Note: the PDK is modified. The flow below ran on ASAP7 with modified .lib files, in which the cells' delays, pin capacitances and power were randomly rescaled. The results are therefore not those of the original ASAP7. The other PDK files (.lef, .gds, wire RC) are unchanged.

[config.mk]
export PLATFORM = asap7
export DESIGN_NAME = tex_env_config_loader
export DESIGN_NICKNAME = d
export VERILOG_FILES = /design/src/rtl/tex_env_config_loader.sv
export SDC_FILE = /design/constraint.sdc
export NUM_CORES = 1
export LEC_CHECK = 0
export BUFFER_PORTS_ARGS = -buffer_cell BUFx2_ASAP7_75t_R
export CAP_MARGIN = 20
export CORE_UTILIZATION = 45
export CORNER = TC
export DETAILED_ROUTE_END_ITERATION = 6
export GPL_TIMING_DRIVEN = 0
export PLACE_DENSITY = 0.79
export SYNTH_ARGS = -nofsm -noshare
export SYNTH_HDL_FRONTEND = slang
export SYNTH_SLANG_ARGS = --single-unit
export TC_NLDM_LIB_FILES = /design/modified/asap7sc7p5t_AO_RVT_TT_nldm_211120.lib /design/modified/asap7sc7p5t_INVBUF_RVT_TT_nldm_220122.lib /design/modified/asap7sc7p5t_OA_RVT_TT_nldm_211120.lib /design/modified/asap7sc7p5t_SIMPLE_RVT_TT_nldm_211120.lib /design/modified/asap7sc7p5t_SEQ_RVT_TT_nldm_220123.lib
[constraint.sdc]
# times in ps, capacitances in fF
create_clock -name aclk -period 315 [get_ports aclk]
set_input_delay 15.75 -clock aclk [delete_from_list [all_inputs] [get_ports aclk]]
set_output_delay 15.75 -clock aclk [all_outputs]
set_load 2 [all_outputs]
[src/rtl/tex_env_config_loader.sv]
// Command-stream loader for the tex-env mixer's func/envColor registers.
// A new value is only applied once every pixel already inside the mixer has drained out.
module tex_env_config_loader #(
    parameter  int SUB_PIXEL_WIDTH = 8,
    parameter  int CMD_WIDTH       = 32,
    parameter  int PIPELINE_DEPTH  = 2,
    localparam int PIXEL_WIDTH     = 4 * SUB_PIXEL_WIDTH
) (
    input  logic                   aclk,
    input  logic                   resetn,
    input  logic                   s_cmd_tvalid,
    output logic                   s_cmd_tready,
    input  logic [CMD_WIDTH-1:0]   s_cmd_tdata,
    input  logic                   pix_valid_in,
    output logic                   pix_hold,
    output logic [2:0]             func,
    output logic [PIXEL_WIDTH-1:0] envColor,
    output logic                   cfg_busy,
    output logic                   cfg_unknown
);

    localparam int CNT_W = $clog2(PIPELINE_DEPTH + 1);
    localparam logic [CNT_W-1:0] DRAIN_LOAD = CNT_W'(PIPELINE_DEPTH);

    typedef enum logic [1:0] {
        IDLE,
        PAYLOAD,
        DRAIN,
        APPLY
    } state_t;

    state_t                 state;
    logic [3:0]             reg_id;
    logic [PIXEL_WIDTH-1:0] shadow;
    logic [CNT_W-1:0]       drain_cnt;
    logic                   payload_ok;

    // Func values 6 and 7 have no meaning in the mixer and are rejected like an unknown id.
    assign payload_ok = (reg_id == 4'h1) ||
                        ((reg_id == 4'h0) && (s_cmd_tdata[2:0] <= 3'd5));

    always_ff @(posedge aclk or negedge resetn) begin
        if (!resetn) begin
            drain_cnt <= '0;
        end else if (pix_valid_in) begin
            drain_cnt <= DRAIN_LOAD;
        end else if (drain_cnt != '0) begin
            drain_cnt <= drain_cnt - 1'b1;
        end
    end

    always_ff @(posedge aclk or negedge resetn) begin
        if (!resetn) begin
            state        <= IDLE;
            reg_id       <= '0;
            shadow       <= '0;
            s_cmd_tready <= 1'b0;
            pix_hold     <= 1'b0;
            cfg_busy     <= 1'b0;
            cfg_unknown  <= 1'b0;
            func         <= 3'd0;
            envColor     <= '0;
        end else begin
            cfg_unknown <= 1'b0;
            case (state)
                IDLE: begin
                    s_cmd_tready <= 1'b1;
                    if (s_cmd_tvalid && s_cmd_tready) begin
                        reg_id   <= s_cmd_tdata[3:0];
                        cfg_busy <= 1'b1;
                        state    <= PAYLOAD;
                    end
                end
                PAYLOAD: begin
                    if (s_cmd_tvalid && s_cmd_tready) begin
                        shadow <= s_cmd_tdata[PIXEL_WIDTH-1:0];
                        if (payload_ok) begin
                            pix_hold     <= 1'b1;
                            s_cmd_tready <= 1'b0;
                            state        <= DRAIN;
                        end else begin
                            cfg_busy    <= 1'b0;
                            cfg_unknown <= 1'b1;
                            state       <= IDLE;
                        end
                    end
                end
                DRAIN: begin
                    if ((drain_cnt == '0) && !pix_valid_in) begin
                        state <= APPLY;
                    end
                end
                APPLY: begin
                    if (reg_id == 4'h1) begin
                        envColor <= shadow;
                    end else begin
                        func <= shadow[2:0];
                    end
                    pix_hold     <= 1'b0;
                    cfg_busy     <= 1'b0;
                    s_cmd_tready <= 1'b1;
                    state        <= IDLE;
                end
                default: state <= IDLE;
            endcase
        end
    end

endmodule

[asap7_excerpts/config.mk]
# Some lines of asap7/config.mk
# The design's config.mk overrides what is set with ?=.
export DONT_USE_CELLS          = *x1p*_ASAP7* *xp*_ASAP7*
export DONT_USE_CELLS          += SDF* ICG*
export MIN_ROUTING_LAYER       ?= M2
export MIN_CLK_ROUTING_LAYER   ?= M4
export MAX_ROUTING_LAYER       ?= M7
[asap7_excerpts/tech.lef]
# Some lines of asap7/lef/asap7_tech_1x_201209.lef
LAYER M1
  TYPE ROUTING ;
  DIRECTION VERTICAL ;
  PITCH 0.036 ;
  WIDTH 0.018 ;
END M1
LAYER M2
  TYPE ROUTING ;
  DIRECTION HORIZONTAL ;
  WIDTH 0.018 ;
  PITCH 0.045 0.036 ;
END M2
LAYER M3
  TYPE ROUTING ;
  DIRECTION VERTICAL ;
  PITCH 0.036 ;
  WIDTH 0.018 ;
END M3
LAYER M4
  TYPE ROUTING ;
  DIRECTION HORIZONTAL ;
  PITCH 0.048 ;
  WIDTH 0.024 ;
END M4
LAYER M5
  TYPE ROUTING ;
  DIRECTION VERTICAL ;
  PITCH 0.048 ;
  WIDTH 0.024 ;
END M5
LAYER M6
  TYPE ROUTING ;
  DIRECTION HORIZONTAL ;
  PITCH 0.064 ;
  WIDTH 0.032 ;
END M6
LAYER M7
  TYPE ROUTING ;
  DIRECTION VERTICAL ;
  PITCH 0.064 ;
  WIDTH 0.032 ;
  TYPE ROUTING ;
  DIRECTION VERTICAL ;
END M7
# Some lines of asap7/lef/asap7sc7p5t_28_R_1x_220121a.lef
SITE asap7sc7p5t
  CLASS CORE ;
  SIZE 0.054 BY 0.270 ;
END asap7sc7p5t
[asap7_excerpts/setRC.tcl]
# Some lines of asap7/setRC.tcl
# kohm/um and fF/um, for estimates until the routed wires are extracted.
set_layer_rc -layer M2 -resistance 4.62311E-02 -capacitance 1.84542E-01
set_layer_rc -layer M3 -resistance 3.63251E-02 -capacitance 1.53955E-01
set_layer_rc -layer M4 -resistance 2.03083E-02 -capacitance 1.89434E-01
set_layer_rc -layer M5 -resistance 1.93005E-02 -capacitance 1.71593E-01
set_layer_rc -layer M6 -resistance 1.18619E-02 -capacitance 1.76146E-01
set_layer_rc -layer M7 -resistance 1.25311E-02 -capacitance 1.47030E-01
set_wire_rc -signal -resistance 3.23151E-02 -capacitance 1.73323E-01
set_wire_rc -clock -resistance 5.13971E-02 -capacitance 1.44549E-01
[asap7_excerpts/modified/cells.lib]
/* modified .lib: these are not the original PDK's values */
/* Excerpt of the modified library that the flow read. It holds, for a selection of cell families,
   the type with the most instances after synthesis (run 1). It also covers part of the worst setup
   path after synthesis (run 1). Some of that path's arcs have their delay table, with only the
   index points near the path's slews and loads. Of an arc's conditions, only those that set its
   delay on the path are kept. The other tables are samples, cut to their first index points. All
   files have the units and conditions of the first. Other cells, attributes and tables are omitted.
   */
/* /design/modified/asap7sc7p5t_AO_RVT_TT_nldm_211120.lib (modified) */
library (asap7sc7p5t_AO_RVT_TT_nldm_211120) {
  delay_model : table_lookup;
  capacitive_load_unit (1,ff);
  leakage_power_unit : "1pW";
  time_unit : "1ps";
  voltage_unit : "1V";
  nom_voltage : 0.7;
  lu_table_template (delay_template_7x7_x1) {
    variable_1 : input_net_transition;
    variable_2 : total_output_net_capacitance;
  }
  cell (AO21x1_ASAP7_75t_R) {
    area : 0.08748;
    leakage_power () {
      value : 65.5198;
    }
    pin (Y) {
      direction : output;
      function : "(A1 * A2) + (B)";
      timing () {
        related_pin : "A1";
        timing_sense : positive_unate;
        timing_type : combinational;
        cell_rise (delay_template_7x7_x1) {
          index_1 ("5, 10");
          index_2 ("0.72, 1.44");
          values ( \
            "15.3139, 18.3197", \
            "16.3315, 19.3358" \
          );
        }
      }
    }
    pin (A1) {
      direction : input;
      capacitance : 0.400338;
      rise_capacitance : 0.400338;
      fall_capacitance : 0.394185;
    }
    pin (A2) {
      direction : input;
      capacitance : 0.410414;
      rise_capacitance : 0.410414;
      fall_capacitance : 0.410119;
    }
    pin (B) {
      direction : input;
      capacitance : 0.410931;
      rise_capacitance : 0.406447;
      fall_capacitance : 0.410931;
    }
  }
}
/* /design/modified/asap7sc7p5t_INVBUF_RVT_TT_nldm_220122.lib (modified) */
library (asap7sc7p5t_INVBUF_RVT_TT_nldm_211120) {
  lu_table_template (delay_template_7x7_x1) {
    variable_1 : input_net_transition;
    variable_2 : total_output_net_capacitance;
  }
  cell (BUFx2_ASAP7_75t_R) {
    area : 0.0729;
    leakage_power () {
      value : 68.213;
    }
    pin (Y) {
      direction : output;
      function : "A";
    }
    pin (A) {
      direction : input;
      capacitance : 0.448794;
      rise_capacitance : 0.448794;
      fall_capacitance : 0.448753;
    }
  }
  cell (BUFx6f_ASAP7_75t_R) {
    area : 0.1458;
    pin (Y) {
      direction : output;
      function : "A";
      timing () {
        related_pin : "A";
        timing_sense : positive_unate;
        timing_type : combinational;
        cell_fall (delay_template_7x7_x1) {
          index_1 ("20, 40, 80, 160");
          index_2 ("2.88, 5.76, 11.52");
          values ( \
            "24.6621, 27.2355, 31.6062", \
            "31.6375, 34.3387, 38.8612", \
            "41.2711, 44.2114, 48.9227", \
            "54.3099, 57.6012, 62.7524" \
          );
        }
      }
    }
    pin (A) {
      direction : input;
      capacitance : 1.01041;
      rise_capacitance : 1.00942;
      fall_capacitance : 1.01041;
    }
  }
  cell (INVx1_ASAP7_75t_R) {
    area : 0.04374;
    leakage_power () {
      value : 31.7185;
    }
    pin (Y) {
      direction : output;
      function : "!A";
      timing () {
        related_pin : "A";
        timing_sense : negative_unate;
        timing_type : combinational;
        cell_rise (delay_template_7x7_x1) {
          index_1 ("5, 10, 20");
          index_2 ("0.72, 1.44, 2.88");
          values ( \
            "9.87722, 14.073, 22.273", \
            "12.4401, 16.6107, 24.7574", \
            "16.5783, 21.8341, 30.2654" \
          );
        }
      }
    }
    pin (A) {
      direction : input;
      capacitance : 0.483544;
      rise_capacitance : 0.483544;
      fall_capacitance : 0.483325;
    }
  }
}
/* /design/modified/asap7sc7p5t_OA_RVT_TT_nldm_211120.lib (modified) */
library (asap7sc7p5t_OA_RVT_TT_nldm_211120) {
  lu_table_template (delay_template_7x7_x1) {
    variable_1 : input_net_transition;
    variable_2 : total_output_net_capacitance;
  }
  power_lut_template (power_template_7x7_x1) {
    variable_1 : input_transition_time;
    variable_2 : total_output_net_capacitance;
  }
  cell (OA21x2_ASAP7_75t_R) {
    area : 0.10206;
    leakage_power () {
      value : 133.367;
    }
    pin (Y) {
      direction : output;
      function : "(A1 * B) + (A2 * B)";
      timing () {
        related_pin : "B";
        timing_sense : positive_unate;
        timing_type : combinational;
        when : "(A1 * !A2)";
        cell_rise (delay_template_7x7_x1) {
          index_1 ("10, 20, 40, 80");
          index_2 ("1.44, 2.88, 5.76");
          values ( \
            "30.7444, 35.6703, 44.2369", \
            "33.8114, 38.7294, 47.2804", \
            "39.2556, 44.2333, 52.8592", \
            "47.4262, 52.5394, 61.2621" \
          );
        }
      }
      internal_power () {
        related_pin : "B";
        when : "(!A1 * A2)";
        rise_power (power_template_7x7_x1) {
          index_1 ("5, 10");
          index_2 ("1.44, 2.88, 5.76");
          values ( \
            "0.108128, 0.113353, 0.118655", \
            "0.105823, 0.110891, 0.116328" \
          );
        }
      }
    }
    pin (A1) {
      direction : input;
      capacitance : 0.52695;
      rise_capacitance : 0.519788;
      fall_capacitance : 0.52695;
    }
    pin (A2) {
      direction : input;
      capacitance : 0.555646;
      rise_capacitance : 0.554728;
      fall_capacitance : 0.555646;
    }
    pin (B) {
      direction : input;
      capacitance : 0.544021;
      rise_capacitance : 0.544021;
      fall_capacitance : 0.536855;
    }
  }
}
/* /design/modified/asap7sc7p5t_SIMPLE_RVT_TT_nldm_211120.lib (modified) */
library (asap7sc7p5t_SIMPLE_RVT_TT_nldm_211120) {
  lu_table_template (delay_template_7x7_x1) {
    variable_1 : input_net_transition;
    variable_2 : total_output_net_capacitance;
  }
  power_lut_template (power_template_7x7_x1) {
    variable_1 : input_transition_time;
    variable_2 : total_output_net_capacitance;
  }
  cell (AND3x1_ASAP7_75t_R) {
    area : 0.08748;
    leakage_power () {
      value : 83.6308;
    }
    pin (Y) {
      direction : output;
      function : "(A * B * C)";
    }
    pin (A) {
      direction : input;
      capacitance : 0.607448;
      rise_capacitance : 0.606775;
      fall_capacitance : 0.607448;
    }
    pin (B) {
      direction : input;
      capacitance : 0.569605;
      rise_capacitance : 0.569605;
      fall_capacitance : 0.557334;
    }
    pin (C) {
      direction : input;
      capacitance : 0.568859;
      rise_capacitance : 0.568859;
      fall_capacitance : 0.555455;
    }
  }
  cell (AND5x2_ASAP7_75t_R) {
    area : 0.2916;
    pin (Y) {
      direction : output;
      function : "(A * B * C * D * E)";
      timing () {
        related_pin : "E";
        timing_sense : positive_unate;
        timing_type : combinational;
        cell_fall (delay_template_7x7_x1) {
          index_1 ("10, 20, 40, 80");
          index_2 ("5.76, 11.52");
          values ( \
            "57.554, 73.0229", \
            "62.9104, 78.3808", \
            "74.5683, 90.1574", \
            "94.0827, 109.507" \
          );
        }
      }
    }
    pin (A) {
      direction : input;
      capacitance : 1.02734;
      rise_capacitance : 1.02131;
      fall_capacitance : 1.02734;
    }
    pin (B) {
      direction : input;
      capacitance : 0.97744;
      rise_capacitance : 0.97744;
      fall_capacitance : 0.942276;
    }
    pin (C) {
      direction : input;
      capacitance : 1.00715;
      rise_capacitance : 1.00715;
      fall_capacitance : 0.971311;
    }
    pin (D) {
      direction : input;
      capacitance : 0.976047;
      rise_capacitance : 0.976047;
      fall_capacitance : 0.93388;
    }
    pin (E) {
      direction : input;
      capacitance : 0.962982;
      rise_capacitance : 0.962982;
      fall_capacitance : 0.922466;
    }
  }
  cell (NAND2x1_ASAP7_75t_R) {
    area : 0.08748;
    leakage_power () {
      value : 64.7772;
    }
    pin (Y) {
      direction : output;
      function : "(!A) + (!B)";
      timing () {
        related_pin : "B";
        timing_sense : negative_unate;
        timing_type : combinational;
        cell_rise (delay_template_7x7_x1) {
          index_1 ("10, 20");
          index_2 ("0.72, 1.44, 2.88");
          values ( \
            "11.9912, 15.5389, 22.4699", \
            "15.7039, 19.8003, 26.7288" \
          );
        }
      }
      internal_power () {
        related_pin : "B";
        rise_power (power_template_7x7_x1) {
          index_1 ("5, 10, 20");
          index_2 ("0.72, 1.44, 2.88");
          values ( \
            "0.106642, 0.110884, 0.11432", \
            "0.102447, 0.105771, 0.109615", \
            "0.0982965, 0.100825, 0.104656" \
          );
        }
      }
    }
    pin (A) {
      direction : input;
      capacitance : 0.782245;
      rise_capacitance : 0.782245;
      fall_capacitance : 0.753637;
    }
    pin (B) {
      direction : input;
      capacitance : 0.782361;
      rise_capacitance : 0.781186;
      fall_capacitance : 0.782361;
    }
  }
  cell (NOR2x1_ASAP7_75t_R) {
    area : 0.08748;
    leakage_power () {
      value : 54.9821;
    }
    pin (Y) {
      direction : output;
      function : "(!A * !B)";
    }
    pin (A) {
      direction : input;
      capacitance : 0.720979;
      rise_capacitance : 0.693895;
      fall_capacitance : 0.720979;
    }
    pin (B) {
      direction : input;
      capacitance : 0.73237;
      rise_capacitance : 0.73237;
      fall_capacitance : 0.730591;
    }
  }
  cell (NOR2x2_ASAP7_75t_R) {
    area : 0.1458;
    pin (Y) {
      direction : output;
      function : "(!A * !B)";
      timing () {
        related_pin : "A";
        timing_sense : negative_unate;
        timing_type : combinational;
        cell_fall (delay_template_7x7_x1) {
          index_1 ("80, 160");
          index_2 ("1.44, 2.88, 5.76");
          values ( \
            "28.4123, 34.2378, 44.1509", \
            "38.4757, 46.4814, 59.8304" \
          );
        }
      }
    }
    pin (A) {
      direction : input;
      capacitance : 1.39017;
      rise_capacitance : 1.3411;
      fall_capacitance : 1.39017;
    }
    pin (B) {
      direction : input;
      capacitance : 1.4766;
      rise_capacitance : 1.4766;
      fall_capacitance : 1.47133;
    }
  }
  cell (OR4x1_ASAP7_75t_R) {
    area : 0.10206;
    leakage_power () {
      value : 79.0559;
    }
    pin (Y) {
      direction : output;
      function : "(A) + (B) + (C) + (D)";
      timing () {
        related_pin : "A";
        timing_sense : positive_unate;
        timing_type : combinational;
        cell_rise (delay_template_7x7_x1) {
          index_1 ("5, 10");
          index_2 ("0.72, 1.44, 2.88");
          values ( \
            "18.3552, 22.5246, 30.4439", \
            "20.6603, 24.8099, 32.7366" \
          );
        }
      }
    }
    pin (A) {
      direction : input;
      capacitance : 0.536558;
      rise_capacitance : 0.536558;
      fall_capacitance : 0.533248;
    }
    pin (B) {
      direction : input;
      capacitance : 0.496669;
      rise_capacitance : 0.486967;
      fall_capacitance : 0.496669;
    }
    pin (C) {
      direction : input;
      capacitance : 0.492999;
      rise_capacitance : 0.483326;
      fall_capacitance : 0.492999;
    }
    pin (D) {
      direction : input;
      capacitance : 0.510509;
      rise_capacitance : 0.499313;
      fall_capacitance : 0.510509;
    }
  }
  cell (TIEHIx1_ASAP7_75t_R) {
    area : 0.04374;
    leakage_power () {
      value : 0.455953;
    }
    pin (H) {
      direction : output;
      function : "1";
    }
  }
}
/* /design/modified/asap7sc7p5t_SEQ_RVT_TT_nldm_220123.lib (modified) */
library (asap7sc7p5t_SEQ_RVT_TT_nldm_220123) {
  lu_table_template (delay_template_7x7) {
    variable_1 : input_net_transition;
    variable_2 : total_output_net_capacitance;
  }
  power_lut_template (passive_power_template_7x1) {
    variable_1 : input_transition_time;
  }
  cell (DFFASRHQNx1_ASAP7_75t_R) {
    area : 0.37908;
    leakage_power () {
      value : 199.103;
    }
    pin (QN) {
      direction : output;
      function : "IQN";
      timing () {
        related_pin : "CLK";
        timing_sense : non_unate;
        timing_type : rising_edge;
        cell_rise (delay_template_7x7) {
          index_1 ("5, 10");
          index_2 ("2.88, 5.76");
          values ( \
            "109.203, 132.903", \
            "112.107, 135.809" \
          );
        }
      }
    }
    pin (CLK) {
      direction : input;
      capacitance : 0.3194;
      rise_capacitance : 0.3194;
      fall_capacitance : 0.318156;
      internal_power () {
        when : "(!D * !RESETN * !SETN * !QN)";
        rise_power (passive_power_template_7x1) {
          index_1 ("5, 10, 20");
          values ( \
            "0.18424, 0.182235, 0.178867" \
          );
        }
      }
    }
    pin (D) {
      direction : input;
      capacitance : 0.387559;
      rise_capacitance : 0.387559;
      fall_capacitance : 0.385541;
    }
    pin (RESETN) {
      direction : input;
      capacitance : 0.510455;
      rise_capacitance : 0.510455;
      fall_capacitance : 0.508754;
    }
    pin (SETN) {
      direction : input;
      capacitance : 0.74482;
      rise_capacitance : 0.743296;
      fall_capacitance : 0.74482;
    }
    ff (IQN,IQNN) {
      clear : "!SETN";
      clocked_on : "CLK";
      next_state : "!D";
      preset : "!RESETN";
    }
  }
}
The following results are with the modified .lib, not the original.
* Word level (Yosys, flattened, before mapping)
Cells that the tools add are included.
Word-level totals: flip-flop bits (word level) 79, bits of input ports 36, word-level logic and storage cells 64
Cells by class: magnitude comparators 1, reduce and logical (&&, ||, !) cells 22, equality and inequality tests 9, multiplexer cells 20, bitwise operators 1, add/subtract/negate cells 1
Operators with widths (count):
- two-way mux 2 bit | 6
- two-way mux 1 bit | 10
- inequality test 2 bit, second input constant | 5
- AND reduction 3 bit | 3
- case mux 2 bit (4 select lines) | 1
- AND reduction 2 bit | 4
- nonzero test 2 bit | 4
- == test 2 bit, second input constant | 2
- == test 4 x 1 -> 1 bit, second input constant | 1
- logical NOT 2 bit | 2
- logical NOT 4 bit | 1
- case mux 1 bit (2 select lines) | 2
- AND reduction 4 bit | 1
- <= comparator 3 bit, second input constant | 1
- logical AND 1 bit | 3
- case mux 1 bit (3 select lines) | 1
- nonzero test 3 bit | 1
- == test 2 x 1 -> 1 bit, second input constant | 1
- OR reduction 2 bit | 1
- subtractor 2 x 1 -> 2 bit, second input constant | 1
- logical NOT 1 bit | 1
- logical OR 1 bit | 1
- NOT 1 bit | 1

* Longest topological paths before layout
Gate-level depths: netlist (run 1).
depth after elaboration 6, mapped depth 7

* Worst setup path before layout (run 1)
Ideal clock, no wire load.
kind register to register, start register state[0], end register envColor[0], data required time 280.5 ps, stages on the path, launching flop included 6, path buffers 1, arrival time 321.3 ps, library setup time 34.5 ps, path slack -40.8 ps, path through DFFASRHQNx1 > NOR2x2 > AND5x2 > BUFx6f > NAND2x1 > OA21x2
On the way: longest elaborated chain between the ends 2
RTL lines:
- start, declared | RTL line 32 | state_t state;
- start signal, assigned | RTL line 54 | state <= IDLE;
- start signal, assigned | RTL line 71 | state <= PAYLOAD;
- start signal, assigned | RTL line 80 | state <= DRAIN;
- == test 2 bit | RTL line 65 | case (state)
- AND reduction 2 bit (no line)
- end signal, assigned | RTL line 95 | envColor <= shadow;
- end, declared | RTL line 17 | output logic [PIXEL_WIDTH-1:0] envColor,
Every way passes these cells. A chain may end at the register's enable or synchronous reset.

* Final worst setup path (run 1)
start register state[0], end register shadow[20]
On the way: longest elaborated chain between the ends 2
RTL lines:
- == test 2 x 1 -> 1 bit | RTL line 65
- AND reduction 2 bit (no line)
- end signal, assigned | RTL line 76 | shadow <= s_cmd_tdata[PIXEL_WIDTH-1:0];
- end, declared | RTL line 34 | logic [PIXEL_WIDTH-1:0] shadow;
Every way passes these cells.

* Cells and area after synthesis (run 1), for the excerpt's cell types
Cells by type:
- DFFASRHQNx1 | count 79, area of all instances 29.947 um2
- INVx1 | count 43, area of all instances 1.881 um2
- OA21x2 | count 41, area of all instances 4.184 um2
- NAND2x1 | count 41, area of all instances 3.587 um2
- BUFx2 | count 39, area of all instances 2.843 um2
- NOR2x1 | count 34, area of all instances 2.974 um2
- AO21x1 | count 33, area of all instances 2.887 um2
- BUFx6f | count 8, area of all instances 1.166 um2
- AND3x1 | count 3, area of all instances 0.262 um2
- OR4x1 | count 2, area of all instances 0.204 um2
- AND5x2 | count 1, area of all instances 0.292 um2
- NOR2x2 | count 1, area of all instances 0.146 um2
- TIEHIx1 | count 1, area of all instances 0.044 um2
- other types (13) | count 17, area of all instances 1.822 um2
- total | count 343, area of all instances 52.240 um2

* Slew, load and delay along the worst setup path after synthesis (run 1)
Ideal clock, no wire load.
Start of the path: kind register to register, clock arrival at the launching flip-flop 0.0 ps
Arc by arc:
- DFFASRHQNx1 | arc CLK -> QN, edges rise -> rise, input slew 0.0 ps, load 4.78 fF, cell delay 121.9 ps
- NOR2x2 | arc A -> Y, edges rise -> fall, input slew 92.6 ps, load 2.19 fF, cell delay 33.2 ps
- AND5x2 | arc E -> Y, edges fall -> fall, input slew 34.3 ps, load 9.19 fF, cell delay 80.5 ps
- BUFx6f | arc A -> Y, edges fall -> fall, input slew 55.1 ps, load 7.82 fF, cell delay 39.7 ps
- NAND2x1 | arc B -> Y, edges fall -> rise, input slew 17.6 ps, load 0.54 fF, cell delay 13.8 ps
- OA21x2 | arc B -> Y, edges rise -> rise, input slew 27.0 ps, load 0.39 fF, cell delay 32.1 ps
At the end point: arrival time 321.3 ps, data required time 280.5 ps, path slack -40.8 ps

The following results are with the modified .lib, not the original.
==> impl_metrics.py, run 1 <==
metrics = {
    "timing": {
        "fin_tns_setup_ps": -1367,
        "hold_viol": 0,
        "post-route-period-util_pct": 110,
        "rsz0062_at_grt": "true",
        "worst_slew_pin_slew_ps": 162,
        "setup_viol": 70,
        "setup_slack_ps": -32.3,
        "finClkSkew_ps": 3.80,
        "post-route-min-period_ps": 347,
        "clock.fmax_mhz": 2880,
        "slew_violations": 0,
        "slew-limit-headroom_pct": 49.3,
    },
    "clock_network": {
        "insertion_delay_ps": 70,
        "clock_path_buffers": 2,
        "clk_pin_slew_ps": 23,
        "root_buffer": "BUFx4",
        "cts_tree": "built",
        "cts.sinks": 79,
        "htree_num_levels": 3,
        "cts_buffers": 9,
    },
    "placement": {
        "dp_slack_ps": -57.8,
        "dp_hpwl_um": 655,
        "place_area_um2": 64.1,
        "portBuffers": 74,
        "gp_congestion": 0.514,
    },
    "cells_and_area": {
        "final_common_cell": "BUFx2",
        "fill_cells": 535,
        "final_area_um2": 77.5,
        "final_cell_mix": "BUFx2 (173), DFFASRHQNx1 (79), TIEHIx1 (79)",
        "area_growth_pct": 48.4,
        "nNetsFinal": 653,
        "drive_above_1_share_pct": 52.9,
        "diodes": 0,
    },
    "logic_synthesis": {
        "synth_comb_area_leader": "simple AND/OR/NAND/NOR gates",
        "yosysWarnings": 1,
        "synth_xor_area_share_pct": 0,
        "synth_seq_cells": 79,
        "synth_seq_area_share_pct": 57.3,
        "avgSynthCellArea_um2": 0.152,
        "syn-cell-area_um2": 52.2,
        "synthCells": 343,
        "synth_compound_area_share_pct": 15.0,
        "synth-adder-area-share_pct": 0,
        "synthSimpleGateAreaFrac_pct": 15.7,
        "ys_types": 26,
    },
    "detailed_routing": {
        "drt-initial-drc-count": 76,
        "wl_mm": 1.18,
        "first_pass_iters": 4,
        "wl_per_cell_um": 1.68,
        "via_count": 3963,
        "via_per_inst": 5.66,
        "drc_errors": 0,
        "drtAntennaViolNets": 0,
    },
    "grt": {
        "top_usage_layer": "M2",
        "use_m4_pct": 2.43,
        "grt.m3_usage_pct": 19.0,
        "grt_pass1_wl_mm": 1.87,
        "track_usage_pct": 8.98,
        "grt_util_m2_pct": 19.2,
        "grt_pass1_vias": 3955,
        "grt_overflow": 0,
        "grt_max_degree": 71,
    },
    "run": {
        "maxCapViolCount": 0,
    },
    "critical_path": {
        "crit_path_max_fanout": 5,
        "cp.arrival_ps": 414,
        "crit_type": "register to register",
        "cp-end-kind": "register",
        "critical_path.top_delay_family": "buffers and inverters",
        "worst-path-buf-inv": 5,
        "cp-start-kind": "register",
        "cpPeakStageDelay_ps": 108,
        "worst_ep_required_time_ps": 382,
        "cp_cell_sequence": "BUFx3 -> INVx3 -> AND4x2 -> BUFx6f -> BUFx4 -> NOR2x1 -> AO21x1 -> BUFx2",
        "cp_slowest_cell": "DFFASRHQNx1",
    },
    "floorplanning": {
        "start_util_pct": 46.2,
        "die_y_um": 12.8,
        "core-area_um2": 113,
        "rows": 39,
        "die_area_um2": 163,
        "io_pins": 75,
        "die_x_um": 12.8,
    },
    "hold_path": {
        "hold_class": "primary input to register",
    },
    "power": {
        "pwr_density_cell_mw_per_mm2": 9960,
        "total_power_mw": 0.772,
        "ir_worst_vdd_mv": 4.37,
        "p_leak_nw": 39.9,
    },
    "status": {
        "status": "complete, but fails checks",
        "violations": "negative setup slack",
    },
}
[worst register-to-register path, stage by stage, from the launching register on]
cell	delay, ps
DFFASRHQNx1	108
BUFx3	36
INVx3	12
AND4x2	64
BUFx6f	31
BUFx4	36
NOR2x1	15
AO21x1	23
BUFx2	21
[kinds of logic (layout without fill, tap and decap cells)]
kind of cell    after synthesis  in the layout
other cells                   1             79
buf+inv                      94            294
flops                        79             79
compound gates               80             80
simple gates                 89             90
[registers in the layout, summed over array words and instances (netlist names)]
name,flops
func,3
reg_id,4
s_cmd_tready,1
drain_cnt,2
shadow,32
state,2
pix_hold,1
envColor,32
cfg_unknown,1
cfg_busy,1
[stage by stage]
stage                     hold slack [ps]  instances  utilization, %
after floorplan                     -19.8        421               -
after global placement               46.5        573            56.6
after detailed placement             47.2        573            56.6
after CTS                            1.91        693            66.7
after global routing                 1.36        700            68.5
final                                6.21        700            68.5
[report_power, final]
part | switching (mW) | internal [mW] | total [mW] | leakage, nW
clock | 0.0806 | 0.0357 | 0.116 | 0.894
combinational | 0.172 | 0.152 | 0.324 | 30.3
sequential | 0.0694 | 0.262 | 0.331 | 8.70
total | 0.322 | 0.450 | 0.772 | 39.9
[layer usage]
layer  vias to the layer above  wire (um)  share of wire (%)
M7                           -          0                  0
M5                           0         46                3.9
M3                         219        625                 53
M2                        2175        412                 35
M4                          55         93                7.9
M1                        1514          -                  -
M6                           0          0                  0
[final timing paths]
check	cells past startpoint	to	slack, ps	start
min reg2reg	1	drain_cnt[1]$_DFFE_PN0P_	98	drain_cnt[1]$_DFFE_PN0P_
min	5	drain_cnt[1]$_DFFE_PN0P_	6	pix_valid_in
min in group asynchronous	6	envColor[17]$_DFFE_PN0P_	7	resetn
max	8	shadow[20]$_DFFE_PN0P_	-32	state[0]$_DFFE_PN0P_
max in group asynchronous	6	envColor[7]$_DFFE_PN0P_	239	resetn
max reg2reg	8	shadow[20]$_DFFE_PN0P_	-32	state[0]$_DFFE_PN0P_
[cells in the mapped netlist, drive strengths merged]
library cell | n | area share, %
AND2 | 2 | 0.33
OA211 | 1 | 0.22
DFFASRHQN | 79 | 57
OR5 | 1 | 0.22
AND3 | 3 | 0.50
OR4 | 2 | 0.39
BUF | 49 | 8.1
OR3 | 2 | 0.33
INV | 45 | 3.9
TIEHI | 1 | 0.084
NAND2 | 41 | 6.9
AND5 | 1 | 0.56
OA21 | 41 | 8.0
NOR2 | 35 | 6.0
AO33 | 1 | 0.28
AND4 | 1 | 0.20
AO22 | 2 | 0.50
AO21 | 33 | 5.5
OAI21 | 2 | 0.45
NAND3 | 1 | 0.31
[what timing repair did]
action | CTS | global route
gates cloned | 8 | 3
pin swaps | 7 | 8
endpoints found under the hold margin | 118 | 11
hold buffers | 73 | 11
setup buffers | 23 | 6
setup endpoints to repair | 71 | 73
[cell type report]
| class | instances | area, um2 | share of cell area [%] |
|---|---|---|---|
| flip-flops and latches | 79 | 29.9 | 38.6 |
| multi-input cells | 170 | 17.9 | 23.1 |
| repair buffers | 196 | 15.9 | 20.5 |
| plain buffers | 37 | 4.46 | 5.76 |
| tie cells | 79 | 3.46 | 4.46 |
| well taps | 78 | 2.27 | 2.93 |
| inverters | 45 | 2.08 | 2.69 |
| clock buffers | 10 | 1.09 | 1.41 |
| clock inverters | 6 | 0.394 | 0.508 |
(Power assumes the default switching activity.)
==> inputs of run 2 (changes only) <==
- CTS_BUF_LIST: default -> BUFx8_ASAP7_75t_R BUFx16f_ASAP7_75t_R
- PLACE_DENSITY: 0.79 -> 0.76
- clock period: 315 -> 380 ps (I/O delays scaled with it)
The following results are with the modified .lib, not the original.
==> run 2 against run 1 <==
Effect of this change:
- the flow now finishes without violations
- core utilization shrank 7.2 points
- power shrank 20%
- sequential power down 19%
- global-route usage shrank 1.4 points
- critical endpoint is now pix_hold$_DFFE_PN0P_
==> impl_metrics.py, run 2 (same netlist as run 1, synthesis figures left out) <==
metrics = {
    "timing": {
        "slew-limit-headroom_pct": 71.9,
        "slew_violations": 0,
        "worst_slew_pin_slew_ps": 89.9,
        "post-route-min-period_ps": 358,
        "rsz0062_at_grt": "false",
        "fin_tns_setup_ps": 0,
        "post-route-period-util_pct": 94.3,
        "clock.fmax_mhz": 2790,
        "hold_viol": 0,
        "hold_ws_ps": 2.93,
        "setup_viol": 0,
        "finClkSkew_ps": 2.62,
    },
    "cells_and_area": {
        "diodes": 0,
        "reg_top3": "envColor x32, shadow x32, reg_id x4",
        "final_cell_count_no_fill": 632,
        "nNetsFinal": 585,
        "drive_above_1_share_pct": 41.7,
        "final_cell_mix": "BUFx2 (151), DFFASRHQNx1 (79), TIEHIx1 (79)",
        "final_common_cell": "BUFx2",
        "final_area_um2": 69.4,
        "area_growth_pct": 32.8,
    },
    "grt": {
        "grt_overflow": 0,
        "grt_pass1_wl_mm": 1.59,
        "track_usage_pct": 7.55,
        "grt_pass1_vias": 3510,
        "grt.m3_usage_pct": 15.1,
        "grt_max_degree": 80,
        "grt_util_m2_pct": 16.0,
        "top_usage_layer": "M2",
        "use_m4_pct": 2.36,
    },
    "critical_path": {
        "worst_ep_required_time_ps": 413,
        "path_common_cell": "BUFx2",
        "crit_type": "register to register",
        "cp.arrival_ps": 391,
        "cp_cell_sequence": "INVx3 -> AND4x1 -> BUFx3 -> BUFx2 -> AO21x1 -> BUFx2",
        "cp_slowest_cell": "DFFASRHQNx1",
        "cp-start-kind": "register",
        "cpPeakStageDelay_ps": 120,
        "crit_path_max_fanout": 10,
        "cp-end-kind": "register",
    },
    "placement": {
        "gp_congestion": 0.525,
        "dp_cells": 573,
        "dp_hpwl_um": 665,
        "portBuffers": 74,
        "place_area_um2": 63.3,
    },
    "detailed_routing": {
        "wl_per_cell_um": 1.54,
        "drt-initial-drc-count": 50,
        "via_count": 3533,
        "via_per_inst": 5.59,
        "wl_um": 974,
        "drtAntennaViolNets": 0,
        "drc_errors": 0,
        "first_pass_iters": 2,
    },
    "status": {
        "status": "complete, no violations",
    },
    "hold_path": {
        "hold_class": "primary input to register",
    },
    "power": {
        "ir_worst_vdd_mv": 3.71,
        "p_leak_nw": 32.3,
        "pwr_density_cell_mw_per_mm2": 8880,
    },
    "clock_network": {
        "insertion_delay_ps": 60,
        "clk_pin_slew_ps": 17,
        "cts.sinks": 79,
        "htree_num_levels": 3,
        "cts_tree": "built",
        "clock_path_buffers": 2,
        "cts_buffers": 9,
        "root_buffer": "BUFx8",
    },
    "floorplanning": {
        "die_x_um": 12.8,
        "core-area_um2": 113,
        "rows": 39,
        "start_util_pct": 46.2,
        "die_y_um": 12.8,
        "die_area_um2": 163,
        "io_pins": 75,
    },
    "run": {
        "maxCapViolCount": 0,
    },
}
==> run 2: critical path: cells and delay by family, from the launching register on <==
family,cells,cell delay [ps]
buffers and inverters,4,134
flip-flops,1,120
AND/OR/NAND/NOR,1,52
AO/OA/AOI/OAI,1,23
==> run 2: power breakdown <==
| group | switching [mW] | internal [mW] |
|---|---|---|
| logic | 0.120 | 0.102 |
| clock network | 0.0714 | 0.0566 |
| registers | 0.0486 | 0.218 |
==> run 2: worst paths after layout <==
path	startpoint	to	slack, ps	cells after the start
max reg2reg	s_cmd_tready$_DFFE_PN0P_	pix_hold$_DFFE_PN0P_	22	6
max in group asynchronous	resetn	shadow[29]$_DFFE_PN0P_	307	6
max	s_cmd_tready$_DFFE_PN0P_	pix_hold$_DFFE_PN0P_	22	6
min	pix_valid_in	drain_cnt[1]$_DFFE_PN0P_	3	4
min reg2reg	drain_cnt[1]$_DFFE_PN0P_	drain_cnt[1]$_DFFE_PN0P_	99	1
min in group asynchronous	resetn	envColor[10]$_DFFE_PN0P_	11	5
==> run 2: layout make-up <==
cell class | instances | area (um2)
fill | 615 | 43.8
sequential | 79 | 29.9
multi-input combinational | 169 | 16.0
timing repair buffer | 117 | 9.07
buffer | 49 | 4.21
tie | 79 | 3.46
tap | 78 | 2.27
clock buffer | 11 | 2.07
inverter | 45 | 2.03
clock inverter | 5 | 0.321
==> run 2: per-stage QoR <==
step	power (mW)	utilization, %	setup slack [ps]
after floorplan	0.436	-	24.2
after global placement	0.478	56.0	-3.45
after detailed placement	0.483	56.0	-7.93
after CTS	0.619	60.4	0.563
after global routing	0.650	61.3	8.35
final	0.617	61.3	21.5
==> run 2: routing by layer <==
layer | wire length, um | vias to the layer above
M4 | 84 | 46
M3 | 478 | 191
M6 | 0 | 0
M1 | - | 1374
M2 | 359 | 1922
M7 | 0 | -
M5 | 52 | 0
==> run 2: repair_timing <==
item                                    in CTS  in global routing
hold buffers                                34                  4
hold endpoints to repair                    97                 12
setup buffers                                2                  1
endpoints found under the setup margin      61                 36
gates resized for setup                      0                  1
